[config.mk]
export PLATFORM = ihp-sg13g2
export DESIGN_NAME = tnn_serial_threshold_neuron
export DESIGN_NICKNAME = d
export VERILOG_FILES = /design/src/rtl/tnn_serial_threshold_neuron.sv
export SDC_FILE = /design/constraint.sdc
export NUM_CORES = 1
export LEC_CHECK = 0
export BUFFER_PORTS_ARGS = -buffer_cell sg13g2_buf_4
export CAP_MARGIN = 20
export CELL_PAD_IN_SITES_DETAIL_PLACEMENT = 0
export CELL_PAD_IN_SITES_GLOBAL_PLACEMENT = 1
export CORE_ASPECT_RATIO = 1.25
export CORE_MARGIN = 20
export CORE_UTILIZATION = 48
export CTS_BUF_LIST = sg13g2_buf_8
export CTS_CLUSTER_DIAMETER = 120
export DETAILED_ROUTE_END_ITERATION = 7
export GPL_ROUTABILITY_DRIVEN = 0
export HOLD_SLACK_MARGIN = 0.06
export MAX_ROUTING_LAYER = Metal4
export PLACE_DENSITY_LB_ADDON = 0.1
export SLEW_MARGIN = 20
export SYNTH_ARGS = -nofsm -noshare
export SYNTH_HDL_FRONTEND = slang
export SYNTH_SLANG_ARGS = --single-unit
[constraint.sdc]
create_clock -name clk -period 2.5 [get_ports clk]
set_input_delay 0.375 -clock clk [delete_from_list [all_inputs] [get_ports clk]]
set_output_delay 0.375 -clock clk [all_outputs]
set_load 0.02 [all_outputs]
[src/rtl/tnn_serial_threshold_neuron.sv]
// Serial threshold neuron: one channel is added per clock, then the block flags sum >= threshold.
// Defining TNN_TRUNC_EN drops the TRUNC LSBs of every channel before it is added (approximate mode).
module tnn_serial_threshold_neuron #(
    parameter  int unsigned N_IN  = 5,
    parameter  int unsigned W     = 3,
    parameter  int unsigned TRUNC = 1,
    localparam int unsigned ACC_W = W + $clog2(N_IN) + 1
) (
    input  logic                clk,
    input  logic                rst_n,
    input  logic                in_valid,
    output logic                in_ready,
    input  logic [N_IN*W-1:0]   in_data,
    input  logic [ACC_W-1:0]    in_thr,
    output logic                out_valid,
    input  logic                out_ready,
    output logic                out_bit,
    output logic [ACC_W-1:0]    out_sum
);

    localparam int unsigned CNT_W = $clog2(N_IN);
`ifdef TNN_TRUNC_EN
    localparam bit TRUNC_EN = 1'b1;
`else
    localparam bit TRUNC_EN = 1'b0;
`endif
    localparam int unsigned   DROP    = TRUNC_EN ? TRUNC : 0;
    localparam logic [W-1:0]  CH_MASK = {W{1'b1}} << DROP;

    typedef enum logic [1:0] {
        IDLE,
        ACC,
        DONE
    } state_t;

    state_t              state_q;
    logic [N_IN*W-1:0]   data_q;
    logic [ACC_W-1:0]    thr_q;
    logic [ACC_W-1:0]    acc_q;
    logic [ACC_W-1:0]    acc_d;
    logic [CNT_W-1:0]    cnt_q;
    logic [W-1:0]        chan;
    logic [W-1:0]        chan_m;
    logic                last;
    logic                in_ready_q;
    logic                out_valid_q;
    logic                out_bit_q;
    logic [ACC_W-1:0]    out_sum_q;

    always_comb begin
        chan = '0;
        for (int unsigned k = 0; k < N_IN; k++) begin
            if (cnt_q == CNT_W'(k)) begin
                chan = data_q[k*W +: W];
            end
        end
        chan_m = chan & CH_MASK;
        acc_d  = acc_q + {{(ACC_W-W){1'b0}}, chan_m};
        last   = (cnt_q == CNT_W'(N_IN - 1));
    end

    always_ff @(posedge clk or negedge rst_n) begin
        if (!rst_n) begin
            state_q     <= IDLE;
            data_q      <= '0;
            thr_q       <= '0;
            acc_q       <= '0;
            cnt_q       <= '0;
            in_ready_q  <= 1'b1;
            out_valid_q <= 1'b0;
            out_bit_q   <= 1'b0;
            out_sum_q   <= '0;
        end else begin
            case (state_q)
                IDLE: begin
                    if (in_valid) begin
                        data_q     <= in_data;
                        thr_q      <= in_thr;
                        acc_q      <= '0;
                        cnt_q      <= '0;
                        in_ready_q <= 1'b0;
                        state_q    <= ACC;
                    end
                end
                ACC: begin
                    acc_q <= acc_d;
                    cnt_q <= cnt_q + CNT_W'(1);
                    // The decision uses acc_d so the result lands on the same edge as the last add.
                    if (last) begin
                        cnt_q       <= '0;
                        out_sum_q   <= acc_d;
                        out_bit_q   <= (acc_d >= thr_q);
                        out_valid_q <= 1'b1;
                        state_q     <= DONE;
                    end
                end
                DONE: begin
                    if (out_ready) begin
                        out_valid_q <= 1'b0;
                        in_ready_q  <= 1'b1;
                        state_q     <= IDLE;
                    end
                end
                default: begin
                    state_q <= IDLE;
                end
            endcase
        end
    end

    assign in_ready  = in_ready_q;
    assign out_valid = out_valid_q;
    assign out_bit   = out_bit_q;
    assign out_sum   = out_sum_q;

endmodule

==> metrics.cfg <==
[status]
outcome=finished, final reports clean

[setup_path]
r2r_slack_ps=300
reg2reg_to=out_bit
critPathLaunchType=flop
r2r.worst_path.cells=11
crit_required_ps=2560
r2r-start=cnt_q[0]
critPathCaptureType=flop
crit_path_max_fanout=8
worstSetupPathType=flop to flop
cp_data_arrival_time_ps=2250

[synth]
synth_cell_types=34
synth_area_per_cell_sq_um=17.1
synthCells=270
syn_nets=296
ys_seq_area_share_pct=46.6
syn_area_sq_um=4620
ys_warn_count=1
ys_ff_latch=44

[finish]
layout_common_cells=dfrbpq_1, buf_4, inv_1, mux2_1
final_common_cell=dfrbpq_1
seqCellArea_sq_um=2160
syn_to_final_growth_pct=13.5
multi_input_area_sq_um=2060
diodes=0
layout-drive-gt1-share_pct=15.7
nFillCells=514
layout.nets=349

[detailed_routing]
drc=0
first_iter_violations=79
routed_via_density=6.22
wire_per_inst_um=24.4
wl_metal3_um=3490
wl_metal4_um=230
routed_wl_um=7930
dr.pass1.iters=4
highest-signal-layer=Metal4
ant_nets=0
vias=2020
drt-metal2-wl_um=4210

[clock_tree]
cts_setup_buffers=0
cts_made_buffers=9
htreeDepth=3
cts_resized=0
cts_tree=done
cts_buffer_depth=2
clk_latency_ps=180
path_clk_slew_ps=30
clock_sinks=44
cts-root-buf=buf_8
cts_hold_buffers=0

[die]
chipWidth_um=128
core_area_sq_um=9250
die_h_um=150
die_area_sq_um=19100
initial_core_util_pct=50.0
io_pins=36
tap_cells=0
core.rowCount=28

[hold_path]
min-delay-start=out_sum[3]
min_to=out_sum[3]
min_path_cells=2
hold_path_class=flop to flop

[pwr]
p_seq_share_pct=49.0
power_density_nw_per_um2=614
swShare_pct=30.4
leakagePower_nw=279
clkPwrFrac_pct=14.0
irDropWorstVdd_v=0.00524
pwr-share-comb_pct=37.1
intPower_w=0.00224
p_switching_w=0.000979

[grt]
grt_pass1_wl_um=12700
antenna_found_initial=0
grt_max_degree=9
grt.total_usage_pct=8.43
grt_pass1_vias=2059
globalRouteOverflowTotal=0

[timing]
setup_tns_ps=0
setup_viol=0
finalCritPeriodShare_pct=87.9
clock_skew_ps=3.62
maxSlewHeadroom_pct=84.6
drv_fanout=0
worst_pin_slew_ps=387
rsz0062_at_grt=no
maxSlewViolCount=0
finalHoldViolCount=0
period_needed_ps=2200
fin_hold_ws_ps=290
fmax_mhz=455

[placement]
dp_hpwl_um=6310
io_buffers=35

[job]
maxCapViolCount=0

## synth_stat cells
cell type,number,share of area [%]
mux2_1,29,11
nor4_1,6,1.4
a21oi_1,18,3.5
nand2_1,17,2.7
nor2b_1,5,0.98
a221oi_1,7,2.2
a22oi_1,13,3.0
nor2_2,2,0.47
a21o_1,5,1.4
buf_8,1,0.51
and2_1,5,0.98
nand3_1,8,1.6
xnor2_1,2,0.63
nand2b_1,4,0.78
buf_1,7,1.1
nand2_2,1,0.24
nor3_1,9,1.8
buf_16,4,3.9
and4_1,1,0.31
nand3b_1,4,1.1
a21o_2,1,0.31
nor2b_2,1,0.27
buf_2,1,0.20
or4_1,1,0.31
and3_1,1,0.27
nor2_1,20,3.1
xor2_1,1,0.31
dfrbpq_1,44,47
inv_1,26,3.1
nor4_2,1,0.47
nand4_1,1,0.24
or2_1,3,0.59
nand2b_2,1,0.31
o21ai_1,20,3.9
## cell type report
class	instances	area share, %
Sequential cell	44	41.1
Multi-Input combinational cell	187	39.3
Timing Repair Buffer	55	12.4
Clock buffer	9	4.05
Inverter	26	2.70
Clock inverter	4	0.415
## flip-flops by register name, summed over array words and instances, names as in the netlist
signal	cells
acc_q	7
cnt_q	3
data_q	15
in_ready	1
out_bit	1
out_sum	7
out_valid	1
state_q	2
thr_q	7
## power groups by stage
stage	Combinational [W]	Clock (W)	Sequential, W
6_report	0.00119	0.000450	0.00158
5_1_grt	0.00134	0.000488	0.00161
4_1_cts	0.00120	0.000459	0.00158
3_5_place_dp	0.00119	0	0.00159
3_3_place_gp	0.00119	0	0.00159
2_1_floorplan	0.000987	0	0.00156
## through the flow
step | std cells | worst slack (ps) | util [%] | instance area (sq um) | power (W)
detailed placement | 312 | 344 | 54.2 | 5010 | 0.00279
CTS | 325 | 335 | 56.8 | 5250 | 0.00324
global route | 325 | 147 | 56.8 | 5250 | 0.00343
global placement | 312 | 434 | 54.2 | 5010 | 0.00278
floorplan | 270 | 715 | - | 4620 | 0.00255
finish | 325 | 303 | 56.8 | 5250 | 0.00322
## logic make-up (layout without fill, tap and decap cells)
family | after synthesis | after routing | share of synthesized area (%)
and+or+nand+nor | 91 | 91 | 17.9
AOI/OAI and AO/OA | 64 | 64 | 14.4
DFF | 44 | 44 | 46.6
buffers and inverters | 39 | 94 | 8.79
muxes | 29 | 29 | 11.4
xor gates and xnor gates | 3 | 3 | 0.942
## worst max path at each step
stage | startpoint | end | depth (start not counted)
floorplan | cnt_q[0] | out_bit | 10
global placement | cnt_q[0] | out_bit | 11
detailed placement | cnt_q[0] | out_bit | 11
CTS | cnt_q[0] | out_bit | 11
global route | cnt_q[0] | out_bit | 11
finish | cnt_q[0] | out_bit | 11
## metal layers
metal | vias to the layer above | global-route usage [%]
Metal5 | - | -
Metal4 | 0 | 0.248
Metal3 | 34 | 9.34
Metal2 | 890 | 15.4
Metal1 | 1096 | -
## worst max-delay path, stage by stage (launching register included)
cell and delay, ps:
dfrbpq_1 260, buf_1 200, mux2_1 200, a22oi_1 160
a221oi_1 230, a22oi_1 120, o21ai_1 120, buf_1 150
nand2b_1 100, a221oi_1 220, nor4_1 110, or4_1 200
No activity file was read; power rests on OpenSTA's default activity.
